`config.mk`:
```
export PLATFORM = ihp-sg13g2
export DESIGN_NAME = zero_scan_unit
export DESIGN_NICKNAME = d
export VERILOG_FILES = /design/src/rtl/zero_scan_unit.sv
export SDC_FILE = /design/constraint.sdc
export NUM_CORES = 1
export LEC_CHECK = 0
export ABC_AREA = 1
export BUFFER_PORTS_ARGS = -buffer_cell sg13g2_buf_2
export CAP_MARGIN = 20
export CELL_PAD_IN_SITES_DETAIL_PLACEMENT = 0
export CELL_PAD_IN_SITES_GLOBAL_PLACEMENT = 2
export CORE_MARGIN = 20
export CORE_UTILIZATION = 40
export DETAILED_ROUTE_END_ITERATION = 8
export PLACE_DENSITY_LB_ADDON = 0.1
export SETUP_SLACK_MARGIN = 0.3
export SYNTH_ARGS = -nofsm -noshare
export SYNTH_HDL_FRONTEND = slang
export SYNTH_SLANG_ARGS = --single-unit
```
`constraint.sdc`:
```
create_clock -name clk -period 2.15 [get_ports clk]
set_input_delay 0.43 -clock clk [delete_from_list [all_inputs] [get_ports clk]]
set_output_delay 0.43 -clock clk [all_outputs]
set_load 0.02 [all_outputs]
```
`src/rtl/zero_scan_unit.sv`:
```
// ============================================================================
// Module      : zero_scan_unit
// Description : Multi-cycle leading-zero / leading-one scanner with all-clear
//               detection. Walks the operand CHUNK bits per cycle from the MSB.
// Revision    : 1.0 - initial release
// ============================================================================
`default_nettype none

module zero_scan_unit #(
    parameter int WIDTH = 32,
    parameter int CHUNK = 8,
    parameter int CW    = $clog2(WIDTH + 1)
) (
    input  logic             clk,
    input  logic             rst,
    input  logic             start,
    input  logic             mode,
    input  logic [WIDTH-1:0] A,
    output logic             busy,
    output logic             done,
    output logic             zero,
    output logic [CW-1:0]    lzc
);

    localparam int NCHUNK = WIDTH / CHUNK;
    // A single-chunk configuration still needs a 1-bit index that never advances
    localparam int IW     = (NCHUNK > 1) ? $clog2(NCHUNK) : 1;
    localparam int LW     = $clog2(CHUNK + 1);

    localparam logic [IW-1:0] C_LAST_IDX = IW'(NCHUNK - 1);
    localparam logic [CW-1:0] C_FULL_CNT = CW'(WIDTH);

    localparam logic [0:0] S_IDLE = 1'b0;
    localparam logic [0:0] S_SCAN = 1'b1;

    logic [0:0]       r_state;
    logic [0:0]       w_next_state;
    logic [WIDTH-1:0] r_operand;
    logic [IW-1:0]    r_idx;
    logic             r_done;
    logic             r_zero;
    logic [CW-1:0]    r_lzc;

    logic [CHUNK-1:0] w_chunk;
    logic [LW-1:0]    w_chunk_lz;
    logic             w_hit;
    logic             w_last;
    logic [CW-1:0]    w_count;

    // Chunk 0 is the most significant slice of the operand
    always_comb begin
        w_chunk = r_operand[(NCHUNK - 1 - int'(r_idx)) * CHUNK +: CHUNK];
    end

    // Ascending walk lets the highest set bit overwrite any lower one
    always_comb begin
        w_chunk_lz = LW'(CHUNK);
        for (int i = 0; i < CHUNK; i++) begin
            if (w_chunk[i]) begin
                w_chunk_lz = LW'(CHUNK - 1 - i);
            end
        end
    end

    always_comb begin
        w_hit   = |w_chunk;
        w_last  = (r_idx == C_LAST_IDX);
        w_count = CW'(int'(r_idx) * CHUNK) + CW'(w_chunk_lz);
    end

    // State register
    always_ff @(posedge clk or posedge rst) begin
        if (rst) begin
            r_state <= S_IDLE;
        end else begin
            r_state <= w_next_state;
        end
    end

    // Next-state logic
    always_comb begin
        w_next_state = r_state;
        case (r_state)
            S_IDLE: begin
                if (start) begin
                    w_next_state = S_SCAN;
                end
            end
            S_SCAN: begin
                if (w_hit || w_last) begin
                    w_next_state = S_IDLE;
                end
            end
            default: w_next_state = S_IDLE;
        endcase
    end

    // Outputs
    always_comb begin
        busy = (r_state == S_SCAN);
        done = r_done;
        zero = r_zero;
        lzc  = r_lzc;
    end

    // Datapath: operand capture, chunk walk and result registers
    always_ff @(posedge clk or posedge rst) begin
        if (rst) begin
            r_operand <= '0;
            r_idx     <= '0;
            r_done    <= 1'b0;
            r_zero    <= 1'b0;
            r_lzc     <= '0;
        end else begin
            r_done <= 1'b0;
            if (r_state == S_IDLE) begin
                if (start) begin
                    // Leading-ones mode reuses the zero counter on the inverse
                    r_operand <= mode ? ~A : A;
                    r_idx     <= '0;
                end
            end else begin
                if (w_hit) begin
                    r_lzc  <= w_count;
                    r_zero <= 1'b0;
                    r_done <= 1'b1;
                end else if (w_last) begin
                    r_lzc  <= C_FULL_CNT;
                    r_zero <= 1'b1;
                    r_done <= 1'b1;
                end else begin
                    r_idx <= r_idx + IW'(1);
                end
            end
        end
    end

endmodule

`default_nettype wire

```
======== Word-level counts from Yosys, hierarchy flattened ========
Cells that the tools add are included.
cells by class
  eq/ne operators ......................... 3
  multiplexer cells ....................... 23
  bitwise operators ....................... 2
  shift-type cells ........................ 1
  reductions and logical operators ........ 7
  add/sub/neg operators ................... 3
operators with widths
  kind                                                               count
  32-bit two-way mux                                                 1
  4-bit two-way mux                                                  8
  32-bit NOT                                                         1
  32-bit by 6-bit indexed part select with 8-bit output              1
  6-bit two-way mux                                                  2
  2-bit two-way mux                                                  4
  8-bit OR reduction                                                 1
  1-bit two-way mux                                                  7
  5-bit by 4-bit adder with 6-bit output                             1
  2-bit != test, second input constant                               2
  2-bit AND reduction                                                2
  2-bit nonzero test                                                 2
  3-bit AND reduction                                                1
  2-bit by 2-bit subtractor with 3-bit output, first input constant  1
  2-bit by 1-bit adder with 2-bit output, second input constant      1
  2-bit equality test, second input constant                         1
  1-bit case mux with 2 select lines                                 1
  1-bit logical OR                                                   1
  1-bit NOT                                                          1
storage, ports and cells
  output and inout port bits .............. 9
  bits in registers ....................... 43
  input bits .............................. 36

======== Logic depth before layout (Yosys ltp) ========
Gate-level depths: netlist of the first run.
  depth after elaboration ................. 12
  gate-level depth with buffers ........... 15

======== Worst setup path after synthesis of the first run ========
No wires, ideal clock.
  path type ............................... input -> register
  from .................................... in mode
  to ...................................... reg r_operand[10]
  data arrival time ....................... 966 ps
  path buffers ............................ 2
  setup slack ............................. 1,058 ps
  setup time .............................. 126 ps
  stages on the path ...................... 4
  cells stage by stage .................... buf_1 > buf_1 > xnor2_1 > a21oi_1
on the way
  cells in the longest elaborated chain, start to end .. 1
ends and longest elaborated chain
  what                  line  text
  from (decl)           17    input logic mode,
  32-bit two-way mux    119   r_operand <= mode ? ~A : A;
  to (signal assigned)  119
  to (decl)             38    logic [WIDTH-1:0] r_operand;
No other way between the ends.
A chain may end at the register's enable or synchronous reset.

======== Final worst setup path of the first run ========
  from .................................... reg r_idx[0]
  to ...................................... reg r_lzc[2], in the netlist lzc[2]
on the way
  cells in the longest elaborated chain, start to end .. 12
ends and longest elaborated chain
  what                                                   line  text
  from (decl)                                            39    logic [IW-1:0] r_idx;
  from (signal assigned)                                 132   r_idx <= r_idx + IW'(1);
  2-bit by 2-bit subtractor with 3-bit output            52    w_chunk = r_operand[(NCHUNK - 1 - int'(r_idx)) * CHUNK +: CHUNK];
  32-bit by 6-bit indexed part select with 8-bit output  52
  4-bit two-way mux (8 in series)                        59    if (w_chunk[i]) begin
  5-bit by 4-bit adder with 6-bit output                 68    w_count = CW'(int'(r_idx) * CHUNK) + CW'(w_chunk_lz);
  6-bit two-way mux                                      123   if (w_hit) begin
  to (signal assigned)                                   124   r_lzc <= w_count;
  to (decl)                                              42    logic [CW-1:0] r_lzc;
Several ways; a longest one is shown, not always the timed one.

==> results.toml, run 1 <==
[global_routing]
grt_max_degree = 9
antenna_found_initial = 0
gr-total-overflow = 0
grt_pass1_wl_mm = 12.8
global_route.usage.total = 0.0549
grt_pass1_vias = 2056

[floorplan]
floorplan.initialDensity = 0.426
design.core.area_sq_um = 10200
die-area_sq_um = 20800
die_h_microns = 144
fp.dieW_microns = 144
ios = 45
placementRows = 26
tapCellCount = 0

[drt]
antenna_violation_net_count_after_detailed_routing = 0
drt-wirelength-per-cell_microns = 23.2
first_iter_violations = 73
drt_drc_violations_left = 0
dr.pass1.iters = 4
dr_total_vias = 1840
wirelength_mm = 7.95
route.detailed.vias_per_inst = 5.38

[clocking]
clk_root_buffer_cell = "buf_4"
clock_insertion_delay_at_the_later_pin_of_the_skew_report_ns = 0.24
clockBufferDepth = 2
tritoncts = "built"
tritoncts.num_buffers = 9
htree_levels = 3
cts.repair.resized = 0
postCtsHoldBufs = 0
clock_transition_at_the_register_clock_pins_on_the_worst_setup_and_hold_paths_after_cts_ns = 0.05
post-cts-setup-buffer-count = 0
tritoncts_num_sinks = 42

[worst_setup_path]
path_max_fanout = 8
data_required_time_at_the_worst_endpoint_ns = 2.25
worst_reg2reg_path_startpoint = "r_idx[0]"
setup.reg_to_reg.worst_slack_ns = 0.51
worst-r2r-cell-count = 12
worst_setup_path_endpoint = "lzc[2]"
path_class = "flop to flop"
reg2reg_to = "lzc[2]"
critical_path_endpoint_category = "flop"
type_of_origin_of_the_critical_path = "flop"
worst_setup_path_startpoint = "r_idx[0]"
worst-endpoint-arrival_ns = 1.74

[pwr]
power.static_leakage_uw = 0.353
peakVddDrop_v = 0.00462
power_per_cell_area_nw_per_um2 = 402

[layout]
n_antenna_cell = 0
fraction_of_final_layout_cells_with_drive_strength_greater_than_1 = 0.254
fin_nets = 374
area_delta_synth_final_pct = 11.3
layout.filler_cells = 642
finalCoreUtilization = 0.475

[hold_path]
hold_path_class = "flop to flop"

[timing]
layout_worst_path_cycle_share = 0.761
max_freq_ghz = 0.611
finalClockSkew_ns = 0.0111
setup-tns-final_ns = 0
timing.final.max_slew_violations = 0
finalHoldViolCount = 0
slew_at_the_pin_with_the_worst_max_slew_slack_ns = 0.241
maxSlewHeadroom = 0.904
drv_fanout = 0
min_period_ns = 1.64
setup_repair_after_global_routing_missed_its_margin = "no"
finalSetupViolCount = 0

[synthesis]
synth.lib_cells_used.distinct = 18
cell_area_after_synthesis_sq_um = 4340
synth_seq_cells = 42
ys.warnings.count = 1
syn_area_per_cell_sq_um = 16.1
synth_nets = 306
post_synth_inst_count = 270
synth_sequential_area_ratio = 0.474

[place]
dp_hpwl_mm = 6.42
gp_congestion = 0.492
placement.io_buffers = 44

[run]
cap_violations = 0

[run_status]
outcome = "completed"
==> flip-flops by register name (all words and copies together) (netlist names) <==
register,flops
zero,1
done,1
r_operand,32
lzc,5
r_idx,2
busy,1
==> how the worst min path moves through the flow <==
| stage | start | endpoint | slack (ns) | depth (start not counted) |
|---|---|---|---|---|
| after floorplan | r_operand[0] | r_operand[0] | 0.28 | 2 |
| after global placement | lzc[4] | lzc[4] | 0.28 | 2 |
| after detailed placement | lzc[4] | lzc[4] | 0.28 | 2 |
| after CTS | lzc[4] | lzc[4] | 0.30 | 2 |
| after global routing | lzc[1] | lzc[1] | 0.30 | 2 |
| final | lzc[4] | lzc[4] | 0.29 | 2 |
==> cell families (layout without fill, tap and decap cells) <==
family | after synthesis | count (layout) | synth area share
AND/OR/NAND/NOR | 131 | 131 | 0.252
AO/OA/AOI/OAI | 40 | 40 | 0.0835
buffers and inverters | 25 | 97 | 0.0835
flip-flops | 42 | 42 | 0.474
XOR/XNOR | 32 | 32 | 0.107
==> critical path, cell delays in order (launching register included) <==
cell,delay [ns]
dfrbpq_1,0.30
buf_1,0.20
buf_1,0.18
nor2_2,0.11
nand2_1,0.06
nand2_1,0.06
nor2_2,0.09
nand2_2,0.06
nor2_2,0.08
nand3_1,0.11
nand2_2,0.11
nand2_1,0.07
o21ai_1,0.05
==> power by group <==
group	total [uW]	internal [uW]	switching, uW
clock network	347	162	185
registers	1240	1190	57.0
logic	353	147	206
total	1940	1500	448
==> cells in the final DEF, fill, tap and decap left out, drive strengths merged <==
cell | synthesis | routed
and2 | 2 | 2
nor2 | 63 | 63
nor2b | 3 | 3
a21oi | 35 | 35
nand3 | 10 | 10
nand2 | 44 | 44
dfrbpq | 42 | 42
inv | 9 | 15
buf | 16 | 82
xnor2 | 32 | 32
nor3 | 9 | 9
o21ai | 5 | 5
==> layout make-up <==
type | instances | area [sq um] | area share
sequential | 42 | 2060 | 0.426
clock buffer | 9 | 131 | 0.0270
timing repair buffer | 73 | 613 | 0.127
multi-input combinational | 203 | 1920 | 0.398
clock inverter | 6 | 32.7 | 0.00675
inverter | 9 | 78.0 | 0.0161
==> per-stage QoR <==
step	std cells	power, uW	instance area, sq um	setup slack, ns	hold slack (ns)
2_1_floorplan	270	1540	4340	0.780	0.279
3_3_place_gp	327	1610	4670	0.552	0.278
3_5_place_dp	327	1610	4670	0.550	0.281
4_1_cts	342	1960	4840	0.510	0.295
5_1_grt	342	2040	4840	0.358	0.304
6_report	342	1940	4840	0.513	0.290
==> Yosys cell counts (all sizes together) <==
library cell	n	area, sq um
o21ai	5	45.4
inv	9	78.0
nor2	63	526
and2	2	18.1
nand3	10	90.7
xnor2	32	464
nor2b	3	27.2
nand2	44	352
buf	16	285
nor3	9	81.6
dfrbpq	42	2060
a21oi	35	318
==> routing by layer <==
metal   wire length, microns  GRT usage
Metal5                     0          0
Metal4                    17          0
Metal3                  3570     0.0866
Metal2                  4360      0.139
Note: power is estimated with default switching activity, not from simulation.
==> inputs of run 2 (changes only) <==
--- a/config.mk
+++ b/config.mk
@@ -11,7 +11,7 @@
 export CELL_PAD_IN_SITES_DETAIL_PLACEMENT = 0
 export CELL_PAD_IN_SITES_GLOBAL_PLACEMENT = 2
 export CORE_MARGIN = 20
-export CORE_UTILIZATION = 40
+export CORE_UTILIZATION = 33
 export DETAILED_ROUTE_END_ITERATION = 8
 export PLACE_DENSITY_LB_ADDON = 0.1
 export SETUP_SLACK_MARGIN = 0.3
==> constraint.sdc (replaced) <==
create_clock -name clk -period 1.41 [get_ports clk]
set_input_delay 0.282 -clock clk [delete_from_list [all_inputs] [get_ports clk]]
set_output_delay 0.282 -clock clk [all_outputs]
set_load 0.02 [all_outputs]
==> run 2 against run 1 <==
Core utilization decreased by 5.7 points. Largest cell class unchanged. Combinational power rose by 91%. Worst setup slack worse by 0.36 ns.
==> results.toml, run 2 (synthesis gave the netlist of run 1 again) <==
[global_routing]
antenna_found_initial = 0
grt_max_degree = 9
grt_pass1_vias = 2160
grt_pass1_wl_mm = 13.1
gr-total-overflow = 0
global_route.usage.total = 0.0497

[layout]
design_area_sq_um = 5230
max_reg_flops = 32
largest_register = "r_operand"
fin_nets = 402
n_antenna_cell = 0
area_delta_synth_final_pct = 20.3
most_common_library_cell_in_the_layout_ignoring_fill_and_taps = "buf_2"
finalCoreUtilization = 0.417
fraction_of_final_layout_cells_with_drive_strength_greater_than_1 = 0.324
most-common-layout-cells = "buf_2 (55), nor2_1 (43), dfrbpq_1 (40), buf_1 (39), a21oi_1 (34)"

[clocking]
clock_insertion_delay_at_the_later_pin_of_the_skew_report_ns = 0.24
tritoncts.num_buffers = 9
clk_root_buffer_cell = "buf_4"
clock_transition_at_the_register_clock_pins_on_the_worst_setup_and_hold_paths_after_cts_ns = 0.05
postCtsHoldBufs = 0
tritoncts_num_sinks = 42
clockBufferDepth = 2
tritoncts = "built"
htree_levels = 3

[timing]
layout_worst_path_cycle_share = 0.891
slew_at_the_pin_with_the_worst_max_slew_slack_ns = 0.222
timing.final.max_slew_violations = 0
min_period_ns = 1.26
setup_repair_after_global_routing_missed_its_margin = "yes"
drv_fanout = 0
setup-tns-final_ns = 0
max_freq_ghz = 0.796
maxSlewHeadroom = 0.911
finalSetupViolCount = 0
finalHoldViolCount = 0
finalClockSkew_ns = 0.00983

[floorplan]
die-area_sq_um = 23900
design.core.area_sq_um = 12500
fp.dieW_microns = 155
die_h_microns = 155
tapCellCount = 0
placementRows = 29
floorplan.initialDensity = 0.347
ios = 45

[drt]
route.detailed.vias_per_inst = 5.21
drt-wirelength-per-cell_microns = 22.3
wl_metal4_microns = 78
drt_drc_violations_left = 0
dr.pass1.iters = 4
dr_total_vias = 1926
wirelength_mm = 8.25
antenna_violation_net_count_after_detailed_routing = 0
wirelength_metal2_mm = 4.37
wl_metal3_mm = 3.80
first_iter_violations = 78

[place]
postPlaceCellArea_sq_um = 4740
dp_hpwl_mm = 6.36
placement.io_buffers = 44
gp_congestion = 0.488

[worst_setup_path]
path_cells = "inv_8 > nor2_2 > buf_8 > nand2_2 > nand2_2 > nor2_2 > nand2_2 > nor2_2 > nand3_1 > buf_1 > nand3_1 > nand2_1"
reg2reg_to = "r_idx[1]"
cpMaxStageDelayCell = "dfrbpq_2"
path_max_fanout = 7
type_of_origin_of_the_critical_path = "flop"
data_required_time_at_the_worst_endpoint_ns = 1.53
path_class = "flop to flop"
critical_path_endpoint_category = "flop"
worst-endpoint-arrival_ns = 1.38
timing.critical_path.slowest_cell_delay_ns = 0.26
setup.reg_to_reg.worst_slack_ns = 0.15
worst_reg2reg_path_startpoint = "r_idx[1]"
worst-r2r-cell-count = 12

[run]
cap_violations = 0

[pwr]
total_power_uw = 3100
power_per_cell_area_nw_per_um2 = 593
peakVddDrop_v = 0.00664
power.static_leakage_uw = 0.479

[hold_path]
worstHoldStart = "A[11]"
min_to = "r_operand[11]"
min_delay_path_depth = 3
hold_path_class = "input pin to flop"

[run_status]
outcome = "completed"
## run 2: final cells by class
cell class | count | area, sq um
sequential | 42 | 2060
fill | 819 | 7300
clock buffer | 9 | 131
timing repair buffer | 101 | 938
inverter | 9 | 79.8
clock inverter | 6 | 32.7
multi-input combinational | 203 | 1980
## run 2: metrics by stage
| stage | cells | hold WS [ns] | worst slack (ns) |
|---|---|---|---|
| finish | 370 | 0.239 | 0.154 |
| floorplan | 270 | 0.279 | 0.328 |
| global route | 370 | 0.226 | 0.0593 |
| global placement | 334 | 0.277 | 0.0222 |
| CTS | 368 | 0.232 | 0.196 |
| detailed placement | 334 | 0.281 | -0.00255 |
## run 2: how the worst max path moves through the flow
stage | endpoint | slack (ns) | startpoint | cells past startpoint
after floorplan | lzc[0] | 0.33 | r_idx[0] | 13
after global placement | lzc[0] | 0.02 | r_idx[0] | 12
final | r_idx[1] | 0.15 | r_idx[1] | 12
after CTS | r_idx[1] | 0.20 | r_idx[0] | 11
after detailed placement | lzc[0] | -0.003 | r_idx[0] | 12
after global routing | lzc[2] | 0.06 | r_idx[0] | 12
## run 2: metal layers
layer / track usage / share of wire
Metal2: 0.120 / 0.53
Metal3: 0.0835 / 0.46
Metal4: 0 / 0.0095
Metal5: 0 / 0
## run 2: repair_timing
item                                    4_1_cts  5_1_grt
endpoints found under the setup margin       10       26
resized for setup                            25        6
pin swaps                                    17        5
setup buffers                                19        2
## run 2: report_power, final
group          switching [uW]  total, uW  internal, uW
Sequential               84.5       1900          1810
Combinational             348        675           328
Clock                     282        530           247
Total                     714       3100          2390
## run 2: critical path: cells and delay by family (launching register included)
family        cells  cell delay [ns]
buf+inv           3             0.24
flops             1             0.26
simple gates      9             0.64
==> inputs of run 3 (changes only) <==
--- a/config.mk
+++ b/config.mk
@@ -6,12 +6,13 @@
 export NUM_CORES = 1
 export LEC_CHECK = 0
 export ABC_AREA = 1
-export BUFFER_PORTS_ARGS = -buffer_cell sg13g2_buf_2
+export BUFFER_PORTS_ARGS = -buffer_cell sg13g2_buf_4
 export CAP_MARGIN = 20
 export CELL_PAD_IN_SITES_DETAIL_PLACEMENT = 0
 export CELL_PAD_IN_SITES_GLOBAL_PLACEMENT = 2
 export CORE_MARGIN = 20
 export CORE_UTILIZATION = 33
+export CTS_BUF_LIST = sg13g2_buf_16
 export DETAILED_ROUTE_END_ITERATION = 8
 export PLACE_DENSITY_LB_ADDON = 0.1
 export SETUP_SLACK_MARGIN = 0.3
==> run 3 against run 2 <==
Combinational power is 5.8% higher. Sequential share of layout area is 3.8 points lower. Clock power grew to 2.5 times the previous value. Global-route usage is 0.058 points higher. Cell area is 11% higher. Critical endpoint unchanged. Critical path depth stayed put. Via count is 1.0% lower.
==> results.toml, run 3 (synthesis gave the netlist of run 1 again) <==
[run_status]
outcome = "completed"

[timing]
finalSetupViolCount = 0
slew_at_the_pin_with_the_worst_max_slew_slack_ns = 0.257
finalHoldViolCount = 0
drv_fanout = 0
min_period_ns = 1.21
setup_repair_after_global_routing_missed_its_margin = "yes"
max_freq_ghz = 0.829
setup-tns-final_ns = 0
final.hold.worst_slack_ns = 0.293
finalClockSkew_ns = 0.00283
layout_worst_path_cycle_share = 0.856
timing.final.max_slew_violations = 0
maxSlewHeadroom = 0.897
setup_slack_ns = 0.203

[layout]
most_common_library_cell_in_the_layout_ignoring_fill_and_taps = "buf_4"
non_filler_instance_count_after_layout = 364
area_delta_synth_final_pct = 33.1
largest_register = "r_operand"
max_reg_flops = 32
fin_nets = 396
n_antenna_cell = 0
most-common-layout-cells = "buf_4 (45), nor2_1 (43), dfrbpq_1 (40), a21oi_1 (34), buf_1 (33)"
finalCoreUtilization = 0.462
fraction_of_final_layout_cells_with_drive_strength_greater_than_1 = 0.352

[global_routing]
grt_max_degree = 9
grt_pass1_vias = 2137
antenna_found_initial = 0
gr-total-overflow = 0
global_route.usage.total = 0.0503
grt_pass1_wl_mm = 13.3

[worst_setup_path]
worst_setup_path_endpoint = "r_idx[1]"
type_of_origin_of_the_critical_path = "flop"
path_class = "flop to flop"
data_required_time_at_the_worst_endpoint_ns = 1.45
worst-endpoint-arrival_ns = 1.25
setup.reg_to_reg.worst_slack_ns = 0.20
worst-r2r-cell-count = 12
critical_path_endpoint_category = "flop"
worst_reg2reg_path_startpoint = "r_idx[0]"
path_max_fanout = 7
worst_setup_path_startpoint = "r_idx[0]"
reg2reg_to = "r_idx[1]"

[floorplan]
floorplan.initialDensity = 0.347
tapCellCount = 0
ios = 45
design.core.area_sq_um = 12500
fp.dieW_microns = 155
placementRows = 29
die-area_sq_um = 23900
die_h_microns = 155

[place]
placement.io_buffers = 44
pre_cts_worst_setup_slack_ns = 0.0227
gp_congestion = 0.491
cell_count_after_placement = 332
dp_hpwl_mm = 6.45

[run]
cap_violations = 0

[pwr]
power_per_cell_area_nw_per_um2 = 684
peakVddDrop_v = 0.0193
power.static_leakage_uw = 0.459

[clocking]
clockBufferDepth = 2
clock_transition_at_the_register_clock_pins_on_the_worst_setup_and_hold_paths_after_cts_ns = 0.02
tritoncts.num_buffers = 9
postCtsHoldBufs = 0
tritoncts = "built"
htree_levels = 3
clock_insertion_delay_at_the_later_pin_of_the_skew_report_ns = 0.16
clk_root_buffer_cell = "buf_16"
tritoncts_num_sinks = 42

[drt]
drt-wirelength-per-cell_microns = 22.5
drt_drc_violations_left = 0
wirelength_mm = 8.20
route.detailed.vias_per_inst = 5.24
antenna_violation_net_count_after_detailed_routing = 0
dr_total_vias = 1906
dr.pass1.iters = 4
first_iter_violations = 34

[hold_path]
hold_path_class = "flop to flop"
min_delay_path_depth = 2
-- run 3: cell count changes in the layout (fill, tap and decap cells not counted), moves of 6 or more --
cell	delta
buf_1	-6
nand2_2	+7
buf_2	-46
buf_16	+10
nand2_1	-7
buf_4	+35
-- run 3: worst max-delay path, stage by stage, from the launching register on --
cell	delay [ns]
dfrbpq_2	0.21
buf_8	0.09
nor2_2	0.03
buf_8	0.08
nand2_2	0.03
nand2_2	0.06
nor2_2	0.07
nand2_2	0.07
nor2_2	0.09
nand3_1	0.15
buf_1	0.11
nand3_1	0.04
nand2_1	0.06
-- run 3: worst min path at each step --
stage                             from            to  slack, ns
after detailed placement        lzc[1]        lzc[1]       0.29
after global routing            lzc[4]        lzc[4]       0.31
after floorplan           r_operand[0]  r_operand[0]       0.28
final                           lzc[3]        lzc[3]       0.29
after CTS                       lzc[3]        lzc[3]       0.30
after global placement          lzc[4]        lzc[4]       0.29
-- run 3: final cells by class --
class / instances / area, sq um
Timing Repair Buffer: 95 / 1180
Multi-Input combinational cell: 203 / 2020
Inverter: 9 / 79.8
Sequential cell: 42 / 2060
Clock inverter: 6 / 32.7
Clock buffer: 9 / 408
Fill cell: 776 / 6740
-- run 3: layer usage --
layer | routed length, microns | part of all wire | track usage | vias to the layer above
Metal1 | - | - | - | 1084
Metal2 | 4310 | 0.53 | 0.120 | 809
Metal3 | 3800 | 0.46 | 0.0854 | 13
Metal4 | 91 | 0.011 | 0 | 0
Metal5 | 0 | 0 | 0 | -
-- run 3: where the power goes --
part           switching [uW]  internal [uW]
Sequential               92.4           1820
Clock                     388            939
Combinational             347            367
-- run 3: through the flow --
| stage | area [sq um] | power (uW) |
|---|---|---|
| after floorplan | 4350 | 2350 |
| after global placement | 5050 | 2540 |
| after detailed placement | 5050 | 2540 |
| after CTS | 5620 | 3930 |
| after global routing | 5780 | 4130 |
| final | 5780 | 3950 |
-- run 3: timing repair --
action / in CTS / in global routing
gates resized for setup: 15 / 14
cloned: 0 / 0
setup endpoints to repair: 16 / 38
pin swaps: 9 / 13
setup buffers: 7 / 10
